<file path="src/rtl/gpmc_sram_ctrl.sv">
// GPMC synchronous slave sequencer: latches the multiplexed address phase, then turns
// each data beat into a one-cycle SRAM strobe, auto-incrementing the word address.
module gpmc_sram_ctrl #(
  parameter int ADDR_WIDTH = 10
) (
  input  logic                  GPMC_CLK,
  input  logic                  RST_N,
  input  logic [15:0]           GPMC_AD_IN,
  output logic [15:0]           GPMC_DATA_OUT,
  output logic                  GPMC_DATA_OE,
  input  logic                  GPMC_CS,
  input  logic                  GPMC_ADV,
  input  logic                  GPMC_OE,
  input  logic                  GPMC_WE,
  input  logic                  GPMC_BE0,
  input  logic                  GPMC_BE1,
  input  logic                  GPMC_WP,
  output logic [ADDR_WIDTH-1:0] MEM_ADDR,
  output logic [15:0]           MEM_WDATA,
  output logic [1:0]            MEM_BE,
  output logic                  MEM_WE,
  output logic                  MEM_RE,
  input  logic [15:0]           MEM_RDATA,
  output logic                  WP_VIOL
);

  localparam logic [0:0] IDLE   = 1'b0;
  localparam logic [0:0] ACTIVE = 1'b1;

  logic [0:0]            state;
  logic [ADDR_WIDTH-1:0] addr;
  logic                  rd_valid;
  logic                  addr_phase;
  logic                  data_phase;
  logic                  wr_beat;
  logic                  rd_beat;

  // A write strobe wins over a read strobe when both are low.
  assign addr_phase = !GPMC_CS && !GPMC_ADV;
  assign data_phase = (state == ACTIVE) && !GPMC_CS && GPMC_ADV;
  assign wr_beat    = data_phase && !GPMC_WE;
  assign rd_beat    = data_phase && GPMC_WE && !GPMC_OE;

  always_ff @(posedge GPMC_CLK) begin
    if (!RST_N) begin
      state         <= IDLE;
      addr          <= '0;
      rd_valid      <= 1'b0;
      GPMC_DATA_OUT <= '0;
      GPMC_DATA_OE  <= 1'b0;
      MEM_ADDR      <= '0;
      MEM_WDATA     <= '0;
      MEM_BE        <= '0;
      MEM_WE        <= 1'b0;
      MEM_RE        <= 1'b0;
      WP_VIOL       <= 1'b0;
    end else begin
      MEM_WE  <= 1'b0;
      MEM_RE  <= 1'b0;
      WP_VIOL <= 1'b0;

      // Read pipeline: MEM_RE -> SRAM access -> bus capture; chip-select high flushes it.
      rd_valid     <= MEM_RE && !GPMC_CS;
      GPMC_DATA_OE <= rd_valid && !GPMC_CS;
      if (rd_valid && !GPMC_CS) begin
        GPMC_DATA_OUT <= MEM_RDATA;
      end

      case (state)
        IDLE: begin
          if (addr_phase) begin
            addr  <= GPMC_AD_IN[ADDR_WIDTH-1:0];
            state <= ACTIVE;
          end
        end
        ACTIVE: begin
          if (GPMC_CS) begin
            state <= IDLE;
          end else if (!GPMC_ADV) begin
            addr <= GPMC_AD_IN[ADDR_WIDTH-1:0];
          end else if (wr_beat) begin
            MEM_ADDR  <= addr;
            MEM_WDATA <= GPMC_AD_IN;
            MEM_BE    <= {!GPMC_BE1, !GPMC_BE0};
            MEM_WE    <= GPMC_WP;
            WP_VIOL   <= !GPMC_WP;
            addr      <= addr + 1'b1;
          end else if (rd_beat) begin
            MEM_ADDR <= addr;
            MEM_RE   <= 1'b1;
            addr     <= addr + 1'b1;
          end
        end
        default: state <= IDLE;
      endcase
    end
  end

endmodule

</file>
<file path="config.mk">
export PLATFORM = ihp-sg13g2
export DESIGN_NAME = gpmc_sram_ctrl
export DESIGN_NICKNAME = d
export VERILOG_FILES = /design/src/rtl/gpmc_sram_ctrl.sv
export SDC_FILE = /design/constraint.sdc
export NUM_CORES = 1
export LEC_CHECK = 0
export BUFFER_PORTS_ARGS = -buffer_cell sg13g2_buf_1
export CAP_MARGIN = 20
export CORE_ASPECT_RATIO = 1.1
export CORE_MARGIN = 20
export CORE_UTILIZATION = 30
export CTS_CLUSTER_DIAMETER = 50
export DETAILED_ROUTE_END_ITERATION = 6
export GPL_ROUTABILITY_DRIVEN = 0
export SLEW_MARGIN = 20
export SYNTH_ARGS = -nofsm -noshare
export SYNTH_HDL_FRONTEND = slang
export SYNTH_SLANG_ARGS = --single-unit
</file>
<file path="constraint.sdc">
create_clock -name GPMC_CLK -period 1.3 [get_ports GPMC_CLK]
set_input_delay 0.13 -clock GPMC_CLK [delete_from_list [all_inputs] [get_ports GPMC_CLK]]
set_output_delay 0.13 -clock GPMC_CLK [all_outputs]
set_load 0.02 [all_outputs]
</file>
==> results.ini, run 1 <==
[timing]
finalSetupTns_ns=0
period_share_pct=87.5
max_slew_margin_pct=87.4
hold_viol=0
rsz0062_at_grt=false
setup_viol=0
fin_skew_ns=0.00221
period_needed_ns=1.14
tightest_slew_ns=0.315
max_freq_ghz=0.880
slew_violations=0
drv_fanout=1

[die]
nWellTaps=0
core_mm2=0.0165
dieArea_mm2=0.0293
row_count=35
die_w_um=165
io_pins=89
start_util_pct=31.3
fp.dieH_um=178

[placement]
io_buffers=88
place_area_mm2=0.00627
dpl.cell_count=462
dpl.hpwl_mm=8.89

[setup_path]
worst_setup_path_end_kind=flip-flop
slowest_stage=dlygate4sd3_1
arrival_ns=1.33
cp_common_cell=buf_1
cp.required_ns=1.50
path_cells=dlygate4sd3_1, buf_1, nand2_2, buf_1, buf_1, nor4_1, a21oi_1, o21ai_1
cp_max_fo=8
cpPeakStageDelay_ns=0.34
crit_type=in -> reg
critPathTopFamily=buffers and inverters
worst-path-buf-inv=4
cp-start-kind=primary input

[global_route]
grt_start_max_net_pins=17
antenna_found_initial=0
grt_pass1_vias=2812
grtUsageTotal_pct=5.51
grt_overflow=0
grt_pass1_wl_mm=17.9

[power]
pwr-share-seq_pct=60.3
internal-power_mw=3.57
leakagePower_nw=613
power_density_mw_per_mm2=582
p_sw_share_pct=15.4
p_sw_uw=652
irDropWorstVdd_mv=7.42
p_comb_share_pct=5.1
pwr-share-clk_pct=34.6

[clock_tree]
cts-root-buf=buf_4
numCtsBuffers=17
cts_max_level=4
cts_tree=done
clk_pin_slew_ns=0.03
cts_max_path_buffers=2
cts_resized=0
clock_latency_ns=0.33
clkSinkCount=60

[route]
vias=2607
drt_iter0_markers=128
wl_metal2_mm=6.19
postRouteAntennaNets=0
dr_wl_metal3_mm=4.99
wl_metal4_um=202
wire_per_inst_um=22.1
drtPass1Iterations=4
route.detailed.drc=0
via_per_inst=5.03
wl_mm=11.5

[synth]
yosysWarnings=1
ys_seq_area_share_pct=56.9
netlist_area_mm2=0.00517
netlist_instances=306
ys_seq_elements=60
syn_avg_cell_area_um2=16.9
synth.distinct_cells=27

[worst_hold_path]
min_path_type=in -> reg

[layout]
n_antenna_cell=0
stdcell_count=518
nFillCells=1010
nets=557
final_area_mm2=0.00726
drive_gt1_share_pct=5.79
area_growth_pct=40.5

[flow_run]
maxCapViolCount=0

[outcome]
outcome=complete, but fails checks
violations=max-fanout violations

through the flow:
stage | power, mW | worst slack (ns) | hold WS, ns | utilization [%]
2_1_floorplan | 2.66 | 0.441 | 0.186 | -
3_3_place_gp | 2.72 | 0.230 | 0.262 | 38.0
4_1_cts | 4.26 | 0.193 | 0.000215 | 44.0
6_report | 4.23 | 0.163 | 0.0141 | 44.0
3_5_place_dp | 2.72 | 0.196 | 0.260 | 38.0
5_1_grt | 4.37 | 0.0999 | 0.00299 | 44.0
layout make-up:
type	instances	area, um2	share of cell area (%)
clock inverters	4	21.8	0.300
tie cells	60	435	6.00
repair buffers	152	1460	20.1
inverters	7	38.1	0.525
multi-input cells	218	1970	27.1
clock buffers	17	392	5.40
flip-flops and latches	60	2940	40.5
cells by family after synthesis:
group | count (synthesis) | synth area share, %
buf+inv | 27 | 4.81
simple gates | 142 | 24.2
compound gates | 76 | 13.9
flops | 60 | 56.9
other cells | 1 | 0.141
sequential cells by signal (all words and copies together), names as in the netlist:
name and count:
GPMC_DATA_OE 1, GPMC_DATA_OUT 16, MEM_ADDR 10, MEM_BE 2, MEM_RE 1, MEM_WDATA 16
MEM_WE 1, WP_VIOL 1, addr 10, rd_valid 1, state 1
layout by cell type, fill, tap and decap left out, drive strengths merged:
master / synthesis / layout
buf: 20 / 134
dfrbpq: 60 / 60
tiehi: 1 / 60
a21oi: 54 / 54
nand2: 50 / 50
nand2b: 44 / 44
dlygate4sd3: 0 / 35
o21ai: 15 / 15
and2: 13 / 13
inv: 7 / 11
nor2: 9 / 9
nor3: 7 / 7
nand3: 5 / 5
nand4: 5 / 5
a21o: 3 / 3
nor4: 3 / 3
and4: 2 / 2
and3: 2 / 2
a22oi: 2 / 2
a221oi: 2 / 2
nor2b: 2 / 2
tightest hold or removal path: stages:
cell	delay, ns
buf_1	0.09
inv_1	0.04
nor4_1	0.04
cell usage after synthesis (all sizes together):
master / count / area [um2]
nor2: 9 / 65.3
a21o: 3 / 38.1
o21ai: 15 / 136
nand2b: 44 / 399
and4: 2 / 29.0
a221oi: 2 / 29.0
nand2: 50 / 367
buf: 20 / 210
nor4: 3 / 32.7
and3: 2 / 25.4
a22oi: 2 / 21.7
nand4: 5 / 54.4
a21oi: 54 / 495
tiehi: 1 / 7.26
dfrbpq: 60 / 2940
inv: 7 / 38.1
and2: 13 / 118
nor2b: 2 / 21.8
nand3: 5 / 45.4
nor3: 7 / 92.5
power by group through the flow:
stage | Clock, mW | Combinational (mW) | Sequential, mW
after CTS | 1.50 | 0.214 | 2.55
after floorplan | 0 | 0.0868 | 2.57
after global placement | 0 | 0.146 | 2.57
final | 1.46 | 0.216 | 2.55
after detailed placement | 0 | 0.149 | 2.57
after global routing | 1.58 | 0.239 | 2.55
layer usage:
layer / GRT usage, % / vias to the layer above / part of all wire (%)
Metal1: - / 1439 / -
Metal2: 13.7 / 1112 / 54
Metal3: 8.80 / 52 / 44
Metal4: 0 / 4 / 1.8
Metal5: 0 / - / 0.74
final timing paths:
check,slack (ns),cells past startpoint,start,to
min reg2reg,0.27,2,MEM_RE$_SDFF_PP0_,rd_valid$_SDFF_PN0_
max,0.16,8,GPMC_ADV,addr[6]$_SDFFE_PN0P_
min,0.01,3,GPMC_WE,MEM_RE$_SDFF_PP0_
max reg2reg,0.21,5,state$_SDFF_PN0_,addr[0]$_SDFFE_PN0P_
what timing repair did:
| item | in CTS | in global routing |
|---|---|---|
| setup buffers | 0 | 0 |
| endpoints found under the hold margin | 36 | 0 |
| hold buffers | 35 | 0 |
(Power assumes the default switching activity.)
==> run 2: changes to the inputs <==
--- a/config.mk
+++ b/config.mk
@@ -7,7 +7,7 @@
 export LEC_CHECK = 0
 export BUFFER_PORTS_ARGS = -buffer_cell sg13g2_buf_1
 export CAP_MARGIN = 20
-export CORE_ASPECT_RATIO = 1.1
+export CORE_ASPECT_RATIO = 1.75
 export CORE_MARGIN = 20
 export CORE_UTILIZATION = 30
 export CTS_CLUSTER_DIAMETER = 50
==> run 2 against run 1 <==
Effect of this change:
- the flow still finishes with violations (max-fanout violations)
- routed wire length grew 1.2%
- worst setup slack improved by 0.042 ns
- clock skew grew 0.0050 ns
- fmax increased by 3.8%
- register-to-register slack barely moved
- first-iteration DRC count decreased by 41%
- clock power up 73%
- largest cell class unchanged
- largest power group unchanged
==> results.ini, run 2 (synthesis gave the netlist of run 1 again) <==
[timing]
drv_fanout=1  ; unchanged
tightest_slew_ns=0.215  ; was 0.315 ns
fin_hold_ws_ns=0.0124  ; was 0.0141 ns
max_freq_ghz=0.913  ; was 0.880 GHz
fin_skew_ns=0.00719  ; was 0.00221 ns
finalSetupTns_ns=0  ; unchanged
setup_ws_ns=0.205  ; was 0.163 ns
max_slew_margin_pct=91.4  ; was 87.4%
period_needed_ns=1.10  ; was 1.14 ns
rsz0062_at_grt=false  ; unchanged
setup_viol=0  ; unchanged
slew_violations=0  ; unchanged
period_share_pct=84.3  ; was 87.5%
hold_viol=0  ; unchanged

[power]
leakagePower_nw=630  ; was 613 nW
irDropWorstVdd_mv=5.98  ; was 7.42 mV
power_density_mw_per_mm2=716  ; was 582 mW/mm2

[die]
fp.dieH_um=214  ; was 178 um
die_w_um=139  ; was 165 um
start_util_pct=30.7  ; was 31.3%
nWellTaps=0  ; unchanged
row_count=45  ; was 35
dieArea_mm2=0.0297  ; was 0.0293 mm2
core_mm2=0.0168  ; was 0.0165 mm2
io_pins=89  ; unchanged

[layout]
stdcell_count=508  ; was 518
reg.largest.list=GPMC_DATA_OUT x16, MEM_WDATA x16  ; unchanged
regArea_mm2=0.00294  ; unchanged
final_cell_mix=buf_1, dfrbpq_1, tiehi, a21oi_1, nand2_1  ; unchanged
n_antenna_cell=0  ; unchanged
mostFrequentLayoutCell=buf_1  ; unchanged
nets=547  ; was 557
area_growth_pct=42.4  ; was 40.5%
nFillCells=1037  ; was 1010
multiInputGateArea_mm2=0.00197  ; unchanged
drive_gt1_share_pct=5.91  ; was 5.79%

[route]
postRouteAntennaNets=0  ; unchanged
wl_mm=11.6  ; was 11.5 mm
via_per_inst=5.19  ; was 5.03
wire_per_inst_um=22.9  ; was 22.1 um
route.detailed.drc=0  ; unchanged
vias=2637  ; was 2607
drt_iter0_markers=75  ; was 128
drtPass1Iterations=4  ; unchanged

[worst_hold_path]
hold_end=MEM_WDATA[15]$_SDFFE_PN0P_  ; was MEM_RE$_SDFF_PP0_
hold_start=GPMC_AD_IN[15]  ; was GPMC_WE
min_path_type=in -> reg  ; unchanged
worstHoldPathCells=3  ; unchanged

[setup_path]
reg2reg_to=addr[5]$_SDFFE_PN0P_  ; was addr[0]$_SDFFE_PN0P_
crit_type=reg -> reg  ; was in -> reg
worstRegToRegCells=6  ; was 5
cpPeakStageDelay_ns=0.21  ; was 0.34 ns
path_cells=nand2_2, buf_1, buf_1, nor4_1, o21ai_1, a21oi_1  ; was dlygate4sd3_1, buf_1, nand2_2, buf_1, buf_1, nor4_1, a21oi_1, o21ai_1
cp_common_cell=buf_1  ; unchanged
cp-start-kind=flip-flop  ; was primary input
slowest_stage=dfrbpq_1  ; was dlygate4sd3_1
cp_max_fo=8  ; unchanged
regToRegStartpoint=state$_SDFF_PN0_  ; unchanged
cp.required_ns=1.46  ; was 1.50 ns
arrival_ns=1.26  ; was 1.33 ns
worst_setup_path_end_kind=flip-flop  ; unchanged
rrSetupSlack_ns=0.20  ; was 0.21 ns

[clock_tree]
numCtsBuffers=17  ; unchanged
postCtsHoldBufs=13  ; was 35
cts_resized=0  ; unchanged
clock_latency_ns=0.29  ; was 0.33 ns
cts_tree=done  ; unchanged
clk_pin_slew_ns=0.03  ; about the same
cts-root-buf=buf_8  ; was buf_4
post-cts-setup-buffers=0  ; unchanged
cts_max_level=4  ; unchanged
clkSinkCount=60  ; unchanged
cts_max_path_buffers=2  ; unchanged

[flow_run]
maxCapViolCount=0  ; unchanged

[global_route]
grtUsageTotal_pct=5.65  ; was 5.51%
grt_pass1_vias=2725  ; was 2812
antenna_found_initial=0  ; unchanged
grt_overflow=0  ; unchanged
grt_start_max_net_pins=17  ; unchanged
grt_pass1_wl_mm=18.0  ; was 17.9 mm

[placement]
io_buffers=88  ; unchanged
dp_slack_ns=0.222  ; was 0.196 ns
dpl.hpwl_mm=9.26  ; was 8.89 mm
dpl.cell_count=471  ; was 462

[outcome]
violations=max-fanout violations  ; unchanged
outcome=complete, but fails checks  ; unchanged

-- run 2: changes by cell type in the layout (fill, tap and decap cells not counted) --
cell	before	now
buf_16	0	16
buf_1	111	120
dlygate4sd3_1	35	16
buf_4	1	0
buf_8	18	2
buf_2	4	5
-- run 2: how the worst max path moves through the flow --
stage / start / endpoint / depth (start not counted)
2_1_floorplan: addr[1]$_SDFFE_PN0P_ / addr[7]$_SDFFE_PN0P_ / 5
3_3_place_gp: GPMC_ADV / MEM_BE[0]$_SDFFE_PN0P_ / 7
3_5_place_dp: GPMC_ADV / MEM_BE[0]$_SDFFE_PN0P_ / 7
4_1_cts: state$_SDFF_PN0_ / addr[5]$_SDFFE_PN0P_ / 6
5_1_grt: state$_SDFF_PN0_ / addr[8]$_SDFFE_PN0P_ / 5
6_report: state$_SDFF_PN0_ / addr[5]$_SDFFE_PN0P_ / 6
-- run 2: layer usage --
metal | vias up | track usage (%) | part of all wire [%] | routed length [um]
Metal3 | 55 | 7.74 | 39 | 4580
Metal5 | - | 0 | 0 | 0
Metal1 | 1426 | - | - | -
Metal4 | 0 | 0 | 2.8 | 321
Metal2 | 1156 | 16.0 | 58 | 6710
-- run 2: layout make-up --
| type | instances | share of cell area, % |
|---|---|---|
| Clock buffer | 17 | 10.2 |
| Clock inverter | 4 | 0.296 |
| Inverter | 7 | 0.518 |
| Multi-Input combinational cell | 218 | 26.8 |
| Sequential cell | 60 | 40.0 |
| Tie cell | 60 | 5.92 |
| Timing Repair Buffer | 142 | 16.3 |
-- run 2: per-stage QoR --
step | area, um2 | power, mW | utilization (%)
2_1_floorplan | 5590 | 2.66 | -
3_3_place_gp | 6320 | 2.72 | 37.6
3_5_place_dp | 6320 | 2.73 | 37.6
4_1_cts | 7310 | 5.31 | 43.4
5_1_grt | 7360 | 5.41 | 43.7
6_report | 7360 | 5.27 | 43.7
-- run 2: power breakdown --
part / switching [mW] / internal (mW)
clock network: 0.681 / 1.85
logic: 0.104 / 0.0813
registers: 0.0189 / 2.53
-- run 2: critical path: cells and delay by family, from the launching register on --
family	cells	cell delay, ns
flip-flops	1	0.21
AO/OA/AOI/OAI	2	0.18
buffers and inverters	2	0.28
AND/OR/NAND/NOR	2	0.29
==> run 3: changes to the inputs <==
--- a/config.mk
+++ b/config.mk
@@ -5,6 +5,7 @@
 export SDC_FILE = /design/constraint.sdc
 export NUM_CORES = 1
 export LEC_CHECK = 0
+export ABC_AREA = 1
 export BUFFER_PORTS_ARGS = -buffer_cell sg13g2_buf_1
 export CAP_MARGIN = 20
 export CORE_ASPECT_RATIO = 1.75
==> constraint.sdc (replaced) <==
create_clock -name GPMC_CLK -period 1 [get_ports GPMC_CLK]
set_input_delay 0.1 -clock GPMC_CLK [delete_from_list [all_inputs] [get_ports GPMC_CLK]]
set_output_delay 0.1 -clock GPMC_CLK [all_outputs]
set_load 0.02 [all_outputs]
==> run 3 against run 2 <==
Effect of this change:
- the flow finishes with violations (max-fanout violations, negative setup slack)
- largest cell class unchanged
- cell area grew 0.57%
- routed wire length grew 1.8%
- fmax increased by 5.0%
- power is 32% higher
- sequential share of layout area down 0.15 points
==> results.ini, run 3 <==
[die]
die_w_um=136  ; was 139 um
start_util_pct=31.2  ; was 30.7%
dieArea_mm2=0.0284  ; was 0.0297 mm2
io_pins=89  ; unchanged
nWellTaps=0  ; unchanged
fp.dieH_um=209  ; was 214 um
row_count=43  ; was 45
core_mm2=0.0156  ; was 0.0168 mm2

[power]
pwr-share-seq_pct=47.9  ; was 48.5%
p_sw_mw=1.11  ; was 804 uW
power_density_mw_per_mm2=939  ; was 716 mW/mm2
p_sw_share_pct=15.9  ; was 15.3%
pwr-share-clk_pct=47.5  ; was 48.0%
irDropWorstVdd_mv=10.1  ; was 5.98 mV
internal-power_mw=5.84  ; was 4.46 mW
leakagePower_nw=557  ; was 630 nW
p_comb_share_pct=4.6  ; was 3.5%

[clock_tree]
cts_tree=done  ; unchanged
cts_max_level=4  ; unchanged
clkSinkCount=60  ; unchanged
clock_latency_ns=0.29  ; about the same
clk_pin_slew_ns=0.03  ; about the same
cts-root-buf=buf_8  ; unchanged
numCtsBuffers=17  ; unchanged
cts_max_path_buffers=2  ; unchanged

[timing]
hold_viol=0  ; unchanged
tightest_slew_ns=0.213  ; was 0.215 ns
period_needed_ns=1.04  ; was 1.10 ns
finalSetupTns_ns=-0.109  ; was 0 ns
fin_skew_ns=0.00401  ; was 0.00719 ns
drv_fanout=1  ; unchanged
setup_viol=6  ; was 0
max_slew_margin_pct=91.5  ; was 91.4%
rsz0062_at_grt=true  ; was false
max_freq_ghz=0.958  ; was 0.913 GHz
setup_ws_ns=-0.0435  ; was 0.205 ns
period_share_pct=104  ; was 84.3%
slew_violations=0  ; unchanged

[layout]
n_antenna_cell=0  ; unchanged
reg.largest.list=GPMC_DATA_OUT x16, MEM_WDATA x16  ; unchanged
final_util_pct=47.4  ; was 43.7%
final_cell_mix=buf_1, tiehi, dfrbpq_1, inv_1, o21ai_1  ; was buf_1, dfrbpq_1, tiehi, a21oi_1, nand2_1
nets=551  ; was 547
drive_gt1_share_pct=12.5  ; was 5.91%
area_growth_pct=51.8  ; was 42.4%
mostFrequentLayoutCell=buf_1  ; unchanged

[route]
via_per_inst=5.05  ; was 5.19
wl_mm=11.8  ; was 11.6 mm
drtPass1Iterations=4  ; unchanged
drt_iter0_markers=123  ; was 75
vias=2586  ; was 2637
route.detailed.drc=0  ; unchanged
postRouteAntennaNets=0  ; unchanged
wire_per_inst_um=23.1  ; was 22.9 um

[global_route]
antenna_found_initial=0  ; unchanged
grt_pass1_vias=2547  ; was 2725
grtUsageTotal_pct=5.93  ; was 5.65%
grt_start_max_net_pins=17  ; unchanged
grt_pass1_wl_mm=17.5  ; was 18.0 mm
grt_overflow=0  ; unchanged

[worst_hold_path]
hold_end=MEM_WDATA[15]$_SDFFE_PN0P_  ; unchanged
worstHoldPathCells=3  ; unchanged
hold_start=GPMC_AD_IN[15]  ; unchanged
min_path_type=in -> reg  ; unchanged

[synth]
synth.top_cell.area_share_pct=60.3  ; was 56.9%
netlist_instances=293  ; was 306
ys_seq_elements=60  ; unchanged
yosysTopAreaCell=dfrbpq_1  ; unchanged
synthTopCellsByCount=dfrbpq_1, a21oi_1, o21ai_1  ; was dfrbpq_1, a21oi_1, nand2_1
synth.most_common_cell=dfrbpq_1  ; unchanged
synth.top_cells.by_area=dfrbpq_1, a21oi_1, o21ai_1  ; was dfrbpq_1, a21oi_1, nand2b_1
ys_seq_area_share_pct=60.3  ; was 56.9%
synth.distinct_cells=23  ; was 27
yosysWarnings=1  ; unchanged
netlist_area_mm2=0.00487  ; was 0.00517 mm2
syn_avg_cell_area_um2=16.6  ; was 16.9 um2
postSynth.topFlopCell=dfrbpq_1  ; unchanged

[setup_path]
arrival_ns=1.21  ; was 1.26 ns
slowest_stage=dfrbpq_2  ; was dfrbpq_1
worst_setup_path_end_kind=flip-flop  ; unchanged
cp-start-kind=flip-flop  ; unchanged
critPathLaunch=state$_SDFF_PN0_  ; unchanged
worst-path-buf-inv=2  ; unchanged
reg2reg_to=addr[3]$_SDFFE_PN0P_  ; was addr[5]$_SDFFE_PN0P_
cp.required_ns=1.16  ; was 1.46 ns
crit_type=reg -> reg  ; unchanged
critPathTopFamily=compound AO/OA/AOI/OAI gates  ; was simple AND/OR/NAND/NOR gates
cpPeakStageDelay_ns=0.19  ; was 0.21 ns
worstRegToRegCells=9  ; was 6
cp_max_fo=4  ; was 8
path_cells=nand2_2, nor2_2, o21ai_1, a21oi_2, buf_2, o21ai_1, buf_2, nand2_2, a21oi_2  ; was nand2_2, buf_1, buf_1, nor4_1, o21ai_1, a21oi_1
rrSetupSlack_ns=-0.04  ; was 0.20 ns
regToRegStartpoint=state$_SDFF_PN0_  ; unchanged

[flow_run]
maxCapViolCount=0  ; unchanged

[placement]
io_buffers=88  ; unchanged
dpl.hpwl_mm=9.45  ; was 9.26 mm

[outcome]
violations=max-fanout violations, negative setup slack  ; was max-fanout violations
outcome=complete, but fails checks  ; unchanged

==> run 3: how the worst max path moves through the flow <==
stage                            to  slack [ns]  depth (start not counted)
3_5_place_dp   addr[4]$_SDFFE_PN0P_       -0.04                          8
4_1_cts        addr[8]$_SDFFE_PN0P_       -0.01                          8
3_3_place_gp   addr[8]$_SDFFE_PN0P_        0.02                          9
2_1_floorplan  addr[2]$_SDFFE_PN0P_       -0.01                          7
6_report       addr[3]$_SDFFE_PN0P_       -0.04                          9
5_1_grt        addr[8]$_SDFFE_PN0P_       -0.13                          8
==> run 3: cells by family (layout without fill, tap and decap cells) <==
group	count (synthesis)	in the layout	share of synthesized area, %
AO/OA/AOI/OAI	111	111	21.2
buffers and inverters	71	231	9.50
flip-flops	60	60	60.3
other	1	60	0.149
AND/OR/NAND/NOR	50	50	8.83
==> run 3: worst reg2reg max path, delay by kind of cell, from the launching register on <==
kind | cells | stage delay [ns]
AOI/OAI and AO/OA | 4 | 0.33
buffers and inverters | 2 | 0.23
DFF | 1 | 0.19
and+or+nand+nor | 3 | 0.17
==> run 3: layout make-up <==
type | count | area, um2
Clock buffer | 17 | 749
Clock inverter | 4 | 21.8
Fill cell | 937 | 8210
Inverter | 55 | 323
Multi-Input combinational cell | 161 | 1520
Sequential cell | 60 | 2940
Tie cell | 60 | 435
Timing Repair Buffer | 155 | 1400
==> run 3: timing repair <==
item / in CTS / in global routing
gates cloned: 0 / 0
pin swaps: 2 / 9
setup buffers: 6 / 7
resized for setup: 4 / 28
endpoints found under the hold margin: 14 / 0
hold buffers: 13 / 0
setup endpoints to repair: 4 / 33
==> run 3: metal layers <==
layer   track usage (%)  wire, um  part of all wire [%]
Metal4                0       183                   1.5
Metal5                0         0                     0
Metal2             17.7      7410                    63
Metal3             7.25      4230                    36
==> run 3: power groups by stage <==
stage,clock network (mW),logic [mW],registers [mW]
2_1_floorplan,0,0.138,3.36
3_5_place_dp,0,0.258,3.35
5_1_grt,3.45,0.357,3.33
6_report,3.30,0.320,3.33
4_1_cts,3.34,0.296,3.33
3_3_place_gp,0,0.252,3.35
==> run 3: per-stage QoR <==
stage               hold slack, ns  setup slack (ns)  area [um2]  instances  total power [mW]
finish                      0.0119           -0.0435        7400        512              6.95
global route              0.000492            -0.125        7400        512              7.14
CTS                        0.00365           -0.0142        7180        505              6.97
detailed placement           0.247           -0.0389        6150        466              3.61
global placement             0.244            0.0198        6150        466              3.60
floorplan                    0.159           -0.0105        5300        352              3.50
